## src/rtl/pipe_pkg.sv

```systemverilog
// Shared pipeline definitions: operand-forward select codes and the per-stage
// destination tracker record used by the hazard controller.
package pipe_pkg;

  localparam int RW = 5;

  localparam logic [1:0] FWD_QR  = 2'b00;
  localparam logic [1:0] FWD_ALU = 2'b01;
  localparam logic [1:0] FWD_MR  = 2'b10;
  localparam logic [1:0] FWD_MDO = 2'b11;

  typedef struct packed {
    logic          wreg;
    logic          m2reg;
    logic [RW-1:0] rn;
  } stage_t;

  localparam stage_t STAGE_BUBBLE = '0;

endpackage

```

## src/rtl/fwd_sel_logic.sv

```systemverilog
// Combinational forward select for one ID operand, zero latency.
// Also flags a load in EXE that this operand depends on (load-use hazard).
module fwd_sel_logic
  import pipe_pkg::*;
#(
  parameter int RW = pipe_pkg::RW
) (
  input  logic          valid,
  input  logic          rd_en,
  input  logic [RW-1:0] src,
  input  logic          e_wreg,
  input  logic          e_m2reg,
  input  logic [RW-1:0] e_rn,
  input  logic          m_wreg,
  input  logic          m_m2reg,
  input  logic [RW-1:0] m_rn,
  output logic [1:0]    sel,
  output logic          load_hazard
);

  logic live;
  logic hit_e;
  logic hit_m;

  // r0 is hard-wired zero, so it never matches a producer.
  assign live  = valid && rd_en;
  assign hit_e = e_wreg && (e_rn == src) && (src != '0);
  assign hit_m = m_wreg && (m_rn == src) && (src != '0);

  assign load_hazard = live && hit_e && e_m2reg;

  // EXE is checked first: it holds the younger producer.
  always_comb begin
    sel = FWD_QR;
    if (live) begin
      if (hit_e && !e_m2reg) begin
        sel = FWD_ALU;
      end else if (hit_m && !m_m2reg) begin
        sel = FWD_MR;
      end else if (hit_m && m_m2reg) begin
        sel = FWD_MDO;
      end
    end
  end

endmodule

```

## src/rtl/fwd_hazard_ctrl.sv

```systemverilog
// Forwarding/hazard controller: combinational selects and stall, trackers update
// on the clock edge; a load-use hazard holds IF/ID one cycle and bubbles ID/EXE.
module fwd_hazard_ctrl
  import pipe_pkg::*;
#(
  parameter int RW = pipe_pkg::RW,
  parameter int CW = 16
) (
  input  logic          clk,
  input  logic          rst,
  input  logic          id_valid,
  input  logic [RW-1:0] id_rs,
  input  logic [RW-1:0] id_rt,
  input  logic          id_use_rs,
  input  logic          id_use_rt,
  input  logic          id_wreg,
  input  logic          id_m2reg,
  input  logic [RW-1:0] id_rn,
  output logic [1:0]    fwda,
  output logic [1:0]    fwdb,
  output logic          stall,
  output logic [CW-1:0] stall_cnt
);

  stage_t e_q;
  stage_t m_q;
  stage_t e_next;

  logic [1:0] sel_a;
  logic [1:0] sel_b;
  logic       haz_a;
  logic       haz_b;

  fwd_sel_logic #(.RW(RW)) u_sel_a (
    .valid       (id_valid),
    .rd_en       (id_use_rs),
    .src         (id_rs),
    .e_wreg      (e_q.wreg),
    .e_m2reg     (e_q.m2reg),
    .e_rn        (e_q.rn),
    .m_wreg      (m_q.wreg),
    .m_m2reg     (m_q.m2reg),
    .m_rn        (m_q.rn),
    .sel         (sel_a),
    .load_hazard (haz_a)
  );

  fwd_sel_logic #(.RW(RW)) u_sel_b (
    .valid       (id_valid),
    .rd_en       (id_use_rt),
    .src         (id_rt),
    .e_wreg      (e_q.wreg),
    .e_m2reg     (e_q.m2reg),
    .e_rn        (e_q.rn),
    .m_wreg      (m_q.wreg),
    .m_m2reg     (m_q.m2reg),
    .m_rn        (m_q.rn),
    .sel         (sel_b),
    .load_hazard (haz_b)
  );

  assign stall = haz_a || haz_b;

  // The stalled instruction re-presents next cycle, so its selects are don't-care now.
  assign fwda = stall ? FWD_QR : sel_a;
  assign fwdb = stall ? FWD_QR : sel_b;

  always_comb begin
    e_next = STAGE_BUBBLE;
    if (id_valid && !stall) begin
      e_next.wreg  = id_wreg;
      e_next.m2reg = id_m2reg;
      e_next.rn    = id_rn;
    end
  end

  always_ff @(posedge clk or posedge rst) begin
    if (rst) begin
      e_q <= STAGE_BUBBLE;
      m_q <= STAGE_BUBBLE;
    end else begin
      m_q <= e_q;
      e_q <= e_next;
    end
  end

  always_ff @(posedge clk or posedge rst) begin
    if (rst) begin
      stall_cnt <= '0;
    end else if (stall && (stall_cnt != '1)) begin
      stall_cnt <= stall_cnt + 1'b1;
    end
  end

endmodule

```

## config.mk

```make
export PLATFORM = asap7
export DESIGN_NAME = fwd_hazard_ctrl
export DESIGN_NICKNAME = d
export VERILOG_FILES = /design/src/rtl/pipe_pkg.sv /design/src/rtl/fwd_sel_logic.sv /design/src/rtl/fwd_hazard_ctrl.sv
export SDC_FILE = /design/constraint.sdc
export NUM_CORES = 1
export LEC_CHECK = 0
export BUFFER_PORTS_ARGS = -buffer_cell BUFx2_ASAP7_75t_R
export CAP_MARGIN = 10
export CELL_PAD_IN_SITES_DETAIL_PLACEMENT = 0
export CELL_PAD_IN_SITES_GLOBAL_PLACEMENT = 2
export CORE_MARGIN = 2.5
export CORE_UTILIZATION = 38
export CORNER = WC
export CTS_BUF_LIST = BUFx4_ASAP7_75t_R BUFx8_ASAP7_75t_R
export DETAILED_ROUTE_END_ITERATION = 8
export PLACE_DENSITY_LB_ADDON = 0.1
export SETUP_SLACK_MARGIN = 50.0
export SYNTH_ARGS = -nofsm -noshare
export SYNTH_HDL_FRONTEND = slang
export SYNTH_SLANG_ARGS = --single-unit
export TNS_END_PERCENT = 10
```

## constraint.sdc

```tcl
# times in ps, capacitances in fF
create_clock -name clk -period 550 [get_ports clk]
set_input_delay 27.5 -clock clk [delete_from_list [all_inputs] [get_ports clk]]
set_output_delay 27.5 -clock clk [all_outputs]
set_load 2 [all_outputs]
```

==> qor.yml, run 1 <==
status: "complete, no violations"
maxCapViolCount: 0
period_minus_slack_ps: 511
drc_errors: 0
clock-sinks: 30
vias: 1853
rows: 29
hold-path-cell-count: 3
hold_viol: 0
tightest_slew_ps: 235
routed_wl_um: 551
worstRegToRegCells: 6
drtPass1Iterations: 3
die_h_um: 13.1
synthSimpleGateAreaFrac_pct: 22.6
pre_cts_slack_ps: 30.4
clock-root-buffer: "BUFx4"
synth_cell_type_count: 26
start_util_pct: 39.6
cts_max_path_buffers: 2
start_kind: "flip-flop"
p_per_area_nw_per_um2: 2740
path_max_fanout: 4
grt_max_degree: 31
routabilityCongestion: 0.583
insertion_delay_ps: 77
worst_ep_arrival_time_ps: 484
ir_drop_mv: 0.767
tns_ps: 0
syn_avg_cell_area_um2: 0.155
period_share_pct: 93.0
portBuffers: 42
hold_slack_ps: 16.3
fin_cells: 328
crit_type: "flip-flop to output port"
clk_pin_slew_ps: 29
finalNetCount: 291
skew_ps: 4.68
utilization_pct: 55.0
ys_warn_count: 1
hp-class: "primary input to flip-flop"
layout-drive-gt1-share_pct: 43.7
cts.htree.levels: 2
fin_ws_ps: 38.6
ys_top_cells_by_area: "DFFASRHQNx1 46%, XOR2x2 10%, XNOR2x1 7.0%"
netlist_instances: 161
required_ps: 523
synth_top_area_cell: "DFFASRHQNx1"
synth_fa_ha_area_share_pct: 0
grt_setup_unrepaired: "yes"
setup_viol: 0
diodes: 0
grt_overflow: 0
ant_nets: 0
dpl.cell_count: 290
clock.fmax_mhz: 1960
numCtsBuffers: 5
dp_hpwl_um: 428
grt_pass1_wl_um: 894
yosysTopAreaCellShare_pct: 45.6
cts_tree: "built"
syn_area_um2: 24.9
drt_iter0_drc: 72
die_x_um: 13.1
grt_pass1_vias: 1753
leakagePower_nw: 385
yosys_register_bits: 30
syn2layout_area_growth_pct: 39.0
synth_compound_area_share_pct: 3.98
grtUsageTotal_pct: 4.09
end_kind: "output port"
finalMaxSlewViolations: 0
yosysSeqAreaShare_pct: 45.6
core_area_um2: 63.0
synth_comb_area_leader: "simple AND/OR/NAND/NOR gates"
io_pins: 43
wl_per_cell_um: 1.68
viasPerCell: 5.65
synth-xor-area-share_pct: 20.5
die-area_um2: 172
max-slew-margin-rel_pct: 26.6
worst max-delay path, stage by stage (launching register included):
cell and delay [ps]:
DFFASRHQNx1 115, XOR2x2 62, OA211x2 38, AND4x1 50
AND3x1 47, AO32x1 42, AND2x4 29, BUFx6f 22
metrics by stage:
step	total power, W	instance area [µm²]
6_report	0.0000948	34.6
4_1_cts	0.0000956	34.5
2_1_floorplan	0.0000451	26.2
3_5_place_dp	0.0000491	30.9
5_1_grt	0.0000986	34.6
3_3_place_gp	0.0000490	30.9
layout make-up:
type                            instances  area, µm²
Multi-Input combinational cell         97       12.1
Fill cell                             368       28.4
Tap cell                               58       1.69
Sequential cell                        30       11.4
Tie cell                               30       1.31
Clock buffer                            8       1.04
Timing Repair Buffer                   77       5.86
Inverter                               28       1.24
flip-flops by register name, summed over array words and instances (netlist names):
name and cells:
m_q 7, e_q 7, stall_cnt 16
cell families after synthesis:
| family | count (synthesis) |
|---|---|
| AO/OA/AOI/OAI | 8 |
| XOR/XNOR | 31 |
| buffers and inverters | 34 |
| flip-flops | 30 |
| other | 1 |
| AND/OR/NAND/NOR | 57 |
power breakdown:
part | total, W | internal, W | switching (W)
sequential | 0.0000352 | 0.0000336 | 0.00000156
clock | 0.0000440 | 0.0000271 | 0.0000169
combinational | 0.0000156 | 0.00000874 | 0.00000655
total | 0.0000948 | 0.0000694 | 0.0000250
synthesized netlist by cell type (all sizes together):
master and n:
OR5 9, AO32 2, OA211 1, OAI21 1
XOR2 16, OR2 3, INV 28, TIEHI 1
AOI21 2, AND5 2, OR4 13, AND4 5
NAND2 1, AOI22 2, AND3 11, BUF 6
DFFASRHQN 30, NOR2 2, AND2 3, OR3 8
XNOR2 15
repair_timing:
item	4_1_cts	5_1_grt
endpoints found under the setup margin	19	19
cloned	1	0
resized for setup	13	2
hold buffers	22	0
setup buffers	7	0
pin swaps	10	4
endpoints found under the hold margin	10	0
routing by layer:
layer / vias to the layer above / GRT usage (%) / wire length [µm]
M7: - / 0 / 0
M2: 1008 / 8.62 / 207
M5: 0 / 1.52 / 32
M1: 719 / - / -
M6: 0 / 0 / 0
M3: 98 / 7.27 / 241
M4: 28 / 2.78 / 69
path summary, 6_finish.rpt:
path / startpoint / to / slack [ps]
worst max-delay path: e_q[1] / fwda[0] / 39
worst min-delay path: id_valid / e_q[5] / 16
worst max register to register: stall_cnt[3] / stall_cnt[2] / 42
worst min register to register: e_q[6] / m_q[6] / 72
max in group asynchronous: rst / stall_cnt[11] / 479
min in group asynchronous: rst / m_q[2] / 20
layout by cell type, fill, tap and decap left out, drive strengths merged:
cell type and count:
DFFASRHQN 30, OR3 8, AOI21 2, NAND2 1, OA211 1, NOR2 3
AND2 3, OR2 3, AOI22 2, AND3 11, INV 28, AO32 2
XNOR2 15, BUF 85, AND4 5, OR4 13, XOR2 16, OAI21 1
AND5 2, TIEHI 30, OR5 9
No activity file was read; power rests on OpenSTA's default activity.
==> inputs of run 2 (changes only) <==
- CORE_UTILIZATION: 38 -> 37
- SYNTH_HIERARCHICAL: not set -> 1
- SYNTH_MINIMUM_KEEP_SIZE: not set -> 0
==> run 2 against run 1 <==
Largest power group is now registers. Total power is 3.7% lower. Utilization is 0.20 points lower. Highest routed layer unchanged. Fmax is 1.8% higher.
==> qor.yml, run 2 <==
hold_viol: 0  # unchanged
drc_errors: 0  # unchanged
ys_warn_count: 34  # was 1
path_max_fanout: 7  # was 4
pre_cts_slack_ps: 32.7  # was 30.4 ps
clock-root-buffer: "BUFx4"  # unchanged
vias: 1836  # was 1853
setup_viol: 0  # unchanged
tns_ps: 0  # unchanged
period_share_pct: 91.4  # was 93.0%
final_cell_mix: "68 x BUFx2, 31 x INVx1, 30 x DFFASRHQNx1, 30 x TIEHIx1, 25 x XNOR2x2"  # was 70 x BUFx2, 30 x DFFASRHQNx1, 30 x TIEHIx1
yosysSeqAreaShare_pct: 45.5  # was 45.6%
synth_top_area_cell: "DFFASRHQNx1"  # unchanged
maxCapViolCount: 0  # unchanged
leakagePower_nw: 404  # was 385 nW
grt_pass1_vias: 1729  # was 1753
required_ps: 600  # was 523 ps
wl_m3_um: 263  # was 241 µm
rows: 29  # unchanged
ys.flop_type: "DFFASRHQNx1"  # unchanged
synth_cell_type_count: 25  # was 26
portBuffers: 42  # unchanged
m4WireLength_um: 45  # was 69 µm
start_kind: "flip-flop"  # unchanged
grt_overflow: 0  # unchanged
nFillCells: 376  # was 368
synth_common_cells: "37 x INVx1, 30 x DFFASRHQNx1, 25 x XNOR2x2, 12 x OR4x1, 11 x AND3x1"  # was 30 x DFFASRHQNx1, 28 x INVx1, 16 x XOR2x2, 13 x OR4x1, 11 x AND3x1
die_h_um: 13.2  # was 13.1 µm
core_area_um2: 63.8  # was 63.0 µm²
drt_iter0_drc: 41  # was 72
grt_pass1_wl_um: 882  # was 894 µm
max-slew-margin-rel_pct: 38.0  # was 26.6%
die-area_um2: 175  # was 172 µm²
drtPass1Iterations: 4  # was 3
insertion_delay_ps: 78  # was 77 ps
viasPerCell: 5.43  # was 5.65
worst_ep_arrival_time_ps: 553  # was 484 ps
reg_top3: "stall_cnt: 16 flops, e_q: 7 flops, m_q: 7 flops"  # unchanged
routabilityCongestion: 0.521  # was 0.583
syn_avg_cell_area_um2: 0.148  # was 0.155 µm²
status: "complete, no violations"  # unchanged
top_layer_used: "M5"  # unchanged
path_cells: "INVx2 > XNOR2x2 > AND4x1 > AND5x1 > NOR2x1 > OR2x6 > OR5x1 > XNOR2x2"  # was XOR2x2 > OA211x2 > AND4x1 > AND3x1 > AO32x1 > AND2x4 > BUFx6f
end_kind: "flip-flop"  # was output port
cts_max_path_buffers: 2  # unchanged
io_pins: 43  # unchanged
synth_async_sr_flop_share_pct: 100  # unchanged
regMostFlops: "stall_cnt"  # unchanged
skew_ps: 4.73  # was 4.68 ps
cts_tree: "built"  # unchanged
yosysMostFrequentCell: "INVx1"  # was DFFASRHQNx1
ant_nets: 0  # unchanged
grtUsageTotal_pct: 3.96  # was 4.09%
utilization_pct: 54.8  # was 55.0%
finalMaxSlewViolations: 0  # unchanged
yosys_register_bits: 30  # unchanged
finalNetCount: 301  # was 291
clock.fmax_mhz: 1990  # was 1960 MHz
syn_area_um2: 25.0  # was 24.9 µm²
cp_common_cell: "XNOR2x2"
crit_type: "flip-flop to flip-flop"  # was flip-flop to output port
wl_m2_um: 226  # was 207 µm
wl_per_cell_um: 1.68  # about the same
start_util_pct: 39.2  # was 39.6%
grt_max_degree: 31  # unchanged
period_minus_slack_ps: 502  # was 511 ps
layout_commonest_cell: "BUFx2"  # unchanged
numCtsBuffers: 5  # unchanged
ys_top_cells_by_area: "DFFASRHQNx1 45%, XNOR2x2 16%, INVx1 6.5%"  # was DFFASRHQNx1 46%, XOR2x2 10%, XNOR2x1 7.0%
tightest_slew_ps: 198  # was 235 ps
hp-class: "primary input to flip-flop"  # unchanged
clk_pin_slew_ps: 30  # was 29 ps
fin_ws_ps: 47.5  # was 38.6 ps
netlist_instances: 169  # was 161
dp_hpwl_um: 445  # was 428 µm
die_x_um: 13.2  # was 13.1 µm
grt_setup_unrepaired: "yes"  # unchanged
clock-sinks: 30  # unchanged
syn2layout_area_growth_pct: 39.7  # was 39.0%
layout-drive-gt1-share_pct: 46.4  # was 43.7%
cts.htree.levels: 2  # unchanged
ir_drop_mv: 0.903  # was 0.767 mV
p_per_area_nw_per_um2: 2610  # was 2740 nW/µm²
yosysTopAreaCellShare_pct: 45.5  # was 45.6%
diodes: 0  # unchanged
max_stage_delay_ps: 95  # was 115 ps
routed_wl_um: 567  # was 551 µm
largest_reg_flops: 16  # unchanged
critPathSlowestCell: "DFFASRHQNx1"  # unchanged
run 2: critical path, delay by kind of cell, from the launching register on:
kind / cells / cell delay [ps]
flip-flops: 1 / 95
AND/OR/NAND/NOR: 5 / 271
XOR/XNOR: 2 / 83
buffers and inverters: 1 / 25
run 2: cell type report:
class	count	area, µm²	share of cell area (%)
Multi-Input combinational cell	99	12.1	34.6
Timing Repair Buffer	76	6.01	17.2
Tie cell	30	1.31	3.75
Tap cell	58	1.69	4.84
Inverter	37	1.71	4.88
Sequential cell	30	11.4	32.5
Clock inverter	1	0.0729	0.209
Clock buffer	7	0.714	2.04
run 2: kinds of logic after synthesis:
logic type	share of synthesized area, %
flip-flops	45.5
AND/OR/NAND/NOR	22.1
AO/OA/AOI/OAI	4.72
buffers and inverters	7.34
XOR/XNOR	20.2
other	0.175
run 2: worst paths after layout:
| path | from | to | slack, ps | depth (start not counted) |
|---|---|---|---|---|
| setup / recovery | e_q[3] | stall_cnt[10] | 48 | 8 |
| hold / removal | id_valid | e_q[3] | 18 | 3 |
| setup reg to reg | e_q[3] | stall_cnt[10] | 48 | 8 |
| hold reg to reg | e_q[1] | m_q[1] | 79 | 1 |
| max in group asynchronous | rst | e_q[5] | 480 | 3 |
| min in group asynchronous | rst | e_q[3] | 24 | 3 |
run 2: through the flow:
stage               hold WS [ps]  instances  power (W)  instance area [µm²]
CTS                         15.5        338  0.0000923                 35.0
detailed placement          56.0        297  0.0000539                 30.9
finish                      18.3        338  0.0000912                 35.0
floorplan                   28.1        198  0.0000493                 26.3
global placement            55.5        297  0.0000539                 30.9
global route                16.3        338  0.0000948                 35.0
run 2: per-layer routing:
layer | vias to the layer above | global-route usage (%)
M7 | - | 0
M6 | 0 | 0
M5 | 0 | 1.69
M4 | 28 | 2.02
M3 | 73 | 7.37
M2 | 1004 | 8.36
M1 | 731 | -
run 2: power by group:
part / total, W / internal [W] / switching [W]
sequential: 0.0000372 / 0.0000362 / 0.000000943
combinational: 0.0000183 / 0.00000992 / 0.00000810
clock: 0.0000357 / 0.0000184 / 0.0000172
run 2: repair_timing:
| action | in CTS | in global routing |
|---|---|---|
| hold buffers | 22 | 0 |
| setup endpoints to repair | 7 | 14 |
| resized for setup | 20 | 0 |
| setup buffers | 10 | 0 |
| pin swaps | 8 | 2 |
| cloned | 1 | 0 |
| hold endpoints to repair | 15 | 0 |
==> inputs of run 3 (changes only) <==
- CTS_BUF_LIST: BUFx4_ASAP7_75t_R BUFx8_ASAP7_75t_R -> not set
- RECOVER_POWER: not set -> 50
- SYNTH_HIERARCHICAL: 1 -> not set
- SYNTH_MINIMUM_KEEP_SIZE: 0 -> not set
==> run 3 against run 2 <==
The flow now finishes with violations (max-slew violations). Clock power up 3%. Utilization down 0.91 points. Setup slack worse by 13 ps. Sequential share of layout area up 0.55 points. Clock-buffer cell count up 1. Register-to-register slack worse by 12 ps. Critical path depth down 1. Combinational power down 14%. Worst hold slack worse by 4.3 ps. Sequential power down 6.2%. Clock skew up 2.9 ps. Largest cell class unchanged.
==> qor.yml, run 3 (synthesis gave the netlist of run 1 again) <==
layout-drive-gt1-share_pct: 43.5  # was 46.4%
rows: 29  # unchanged
vias: 1895  # was 1836
ir_drop_mv: 0.848  # was 0.903 mV
clk_pin_slew_ps: 46  # was 30 ps
period_share_pct: 93.8  # was 91.4%
start_util_pct: 39.0  # was 39.2%
grt_overflow: 0  # unchanged
drtPass1Iterations: 2  # was 4
worst_ep_arrival_time_ps: 488  # was 553 ps
multiInputGateArea_um2: 12.1  # about the same
r2r-start: "stall_cnt[2]"  # was e_q[3]
tns_ps: 0  # unchanged
grt_max_degree: 31  # unchanged
utilization_pct: 53.8  # was 54.8%
viasPerCell: 5.76  # was 5.43
routabilityCongestion: 0.557  # was 0.521
core_area_um2: 63.8  # unchanged
routed_wl_um: 596  # was 567 µm
skew_ps: 7.62  # was 4.73 ps
crit_start: "e_q[1]"  # was e_q[3]
period_minus_slack_ps: 516  # was 502 ps
violations: "max-slew violations"
cts_max_path_buffers: 2  # unchanged
setup_viol: 0  # unchanged
start_kind: "flip-flop"  # unchanged
clock-sinks: 30  # unchanged
status: "finished with violations"  # was complete, no violations
fin_ws_ps: 34.2  # was 47.5 ps
path_max_fanout: 4  # was 7
portBuffers: 42  # unchanged
worstReg2RegEnd: "stall_cnt[8]"  # was stall_cnt[10]
grtUsageTotal_pct: 4.13  # was 3.96%
die-area_um2: 174  # was 175 µm²
insertion_delay_ps: 75  # was 78 ps
ant_nets: 0  # unchanged
maxCapViolCount: 0  # unchanged
pre_cts_slack_ps: 29.0  # was 32.7 ps
hold_end: "e_q[1]"  # was e_q[3]
dpl.cell_count: 291  # was 297
hp-class: "primary input to flip-flop"  # unchanged
cts_tree: "built"  # unchanged
end_kind: "output port"  # was flip-flop
regArea_um2: 11.4  # unchanged
leakagePower_nw: 379  # was 404 nW
nFillCells: 382  # was 376
regMostFlops: "stall_cnt"  # unchanged
grt_setup_unrepaired: "yes"  # unchanged
largest_reg_flops: 16  # unchanged
die_x_um: 13.2  # about the same
fin_cells: 329  # was 338
numCtsBuffers: 5  # unchanged
finalMaxSlewViolations: 31  # was 0
worstRegToRegCells: 6  # was 8
p_per_area_nw_per_um2: 2540  # was 2610 nW/µm²
hold_viol: 0  # unchanged
dp_hpwl_um: 448  # was 445 µm
layout_commonest_cell: "BUFx2"  # unchanged
drt_iter0_drc: 16  # was 41
clock.fmax_mhz: 1940  # was 1990 MHz
finalNetCount: 292  # was 301
reg_top3: "stall_cnt: 16 flops, e_q: 7 flops, m_q: 7 flops"  # unchanged
wl_per_cell_um: 1.81  # was 1.68 µm
min_from: "id_valid"  # unchanged
max-slew-margin-rel_pct: -24.6  # was 38.0%
io_pins: 43  # unchanged
syn2layout_area_growth_pct: 38.0  # was 39.7%
final_cell_mix: "79 x BUFx2, 30 x DFFASRHQNx1, 30 x TIEHIx1"  # was 68 x BUFx2, 31 x INVx1, 30 x DFFASRHQNx1, 30 x TIEHIx1, 25 x XNOR2x2
regToRegSetupSlack_ps: 35  # was 48 ps
cts.htree.levels: 2  # unchanged
grt_pass1_vias: 1831  # was 1729
diodes: 0  # unchanged
required_ps: 523  # was 600 ps
hold-path-cell-count: 3  # unchanged
die_h_um: 13.2  # about the same
finalPower_w: 0.0000875  # was 0.0000912 W
tightest_slew_ps: 399  # was 198 ps
grt_pass1_wl_um: 941  # was 882 µm
drc_errors: 0  # unchanged
clock-root-buffer: "BUFx2"  # was BUFx4
crit_type: "flip-flop to output port"  # was flip-flop to flip-flop
-- run 3: power by group --
group	leakage (nW)	switching [W]	internal [W]	total, W
clock	13.2	0.0000176	0.0000193	0.0000369
combinational	304	0.00000675	0.00000860	0.0000157
sequential	61.5	0.00000147	0.0000334	0.0000349
total	379	0.0000258	0.0000613	0.0000875
-- run 3: final cells by class --
cell class              count  area share (%)
well taps                  58            4.92
inverters                  28            3.56
repair buffers             78            17.0
multi-input cells          97            35.2
clock buffers               8            2.37
flip-flops and latches     30            33.1
tie cells                  30            3.82
-- run 3: metal layers --
metal,wire (µm),track usage (%),share of wire (%),vias to the layer above
M7,0,0,0,-
M6,0,0,0,0
M5,34,1.87,5.7,0
M4,71,2.53,12,24
M3,258,7.36,43,99
M2,232,8.59,39,1047
M1,-,-,-,725
-- run 3: how the worst max path moves through the flow --
stage | endpoint | slack [ps]
detailed placement | stall_cnt[6] | 29
global placement | stall_cnt[2] | 36
finish | fwda[0] | 34
floorplan | stall_cnt[7] | 50
CTS | fwda[1] | 33
global route | fwdb[1] | 19
-- run 3: critical path, stage by stage, from the launching register on --
cell and delay [ps]:
DFFASRHQNx1 120, XOR2x2 62, OA211x2 38, AND4x1 52, AND3x1 46, AO32x1 42
AND2x4 30, BUFx6f 23
-- run 3: repair_timing --
| action | CTS | global route |
|---|---|---|
| resized for setup | 10 | 0 |
| hold buffers | 22 | 0 |
| setup buffers | 7 | 0 |
| endpoints found under the setup margin | 19 | 19 |
| endpoints found under the hold margin | 34 | 0 |
| cloned | 1 | 0 |
| pin swaps | 8 | 1 |
-- run 3: metrics by stage --
step           hold WS (ps)  instance area, µm²
2_1_floorplan          29.2                26.2
3_3_place_gp           55.7                31.0
3_5_place_dp           56.1                31.0
4_1_cts                11.7                34.4
5_1_grt                9.52                34.4
6_report               14.0                34.4
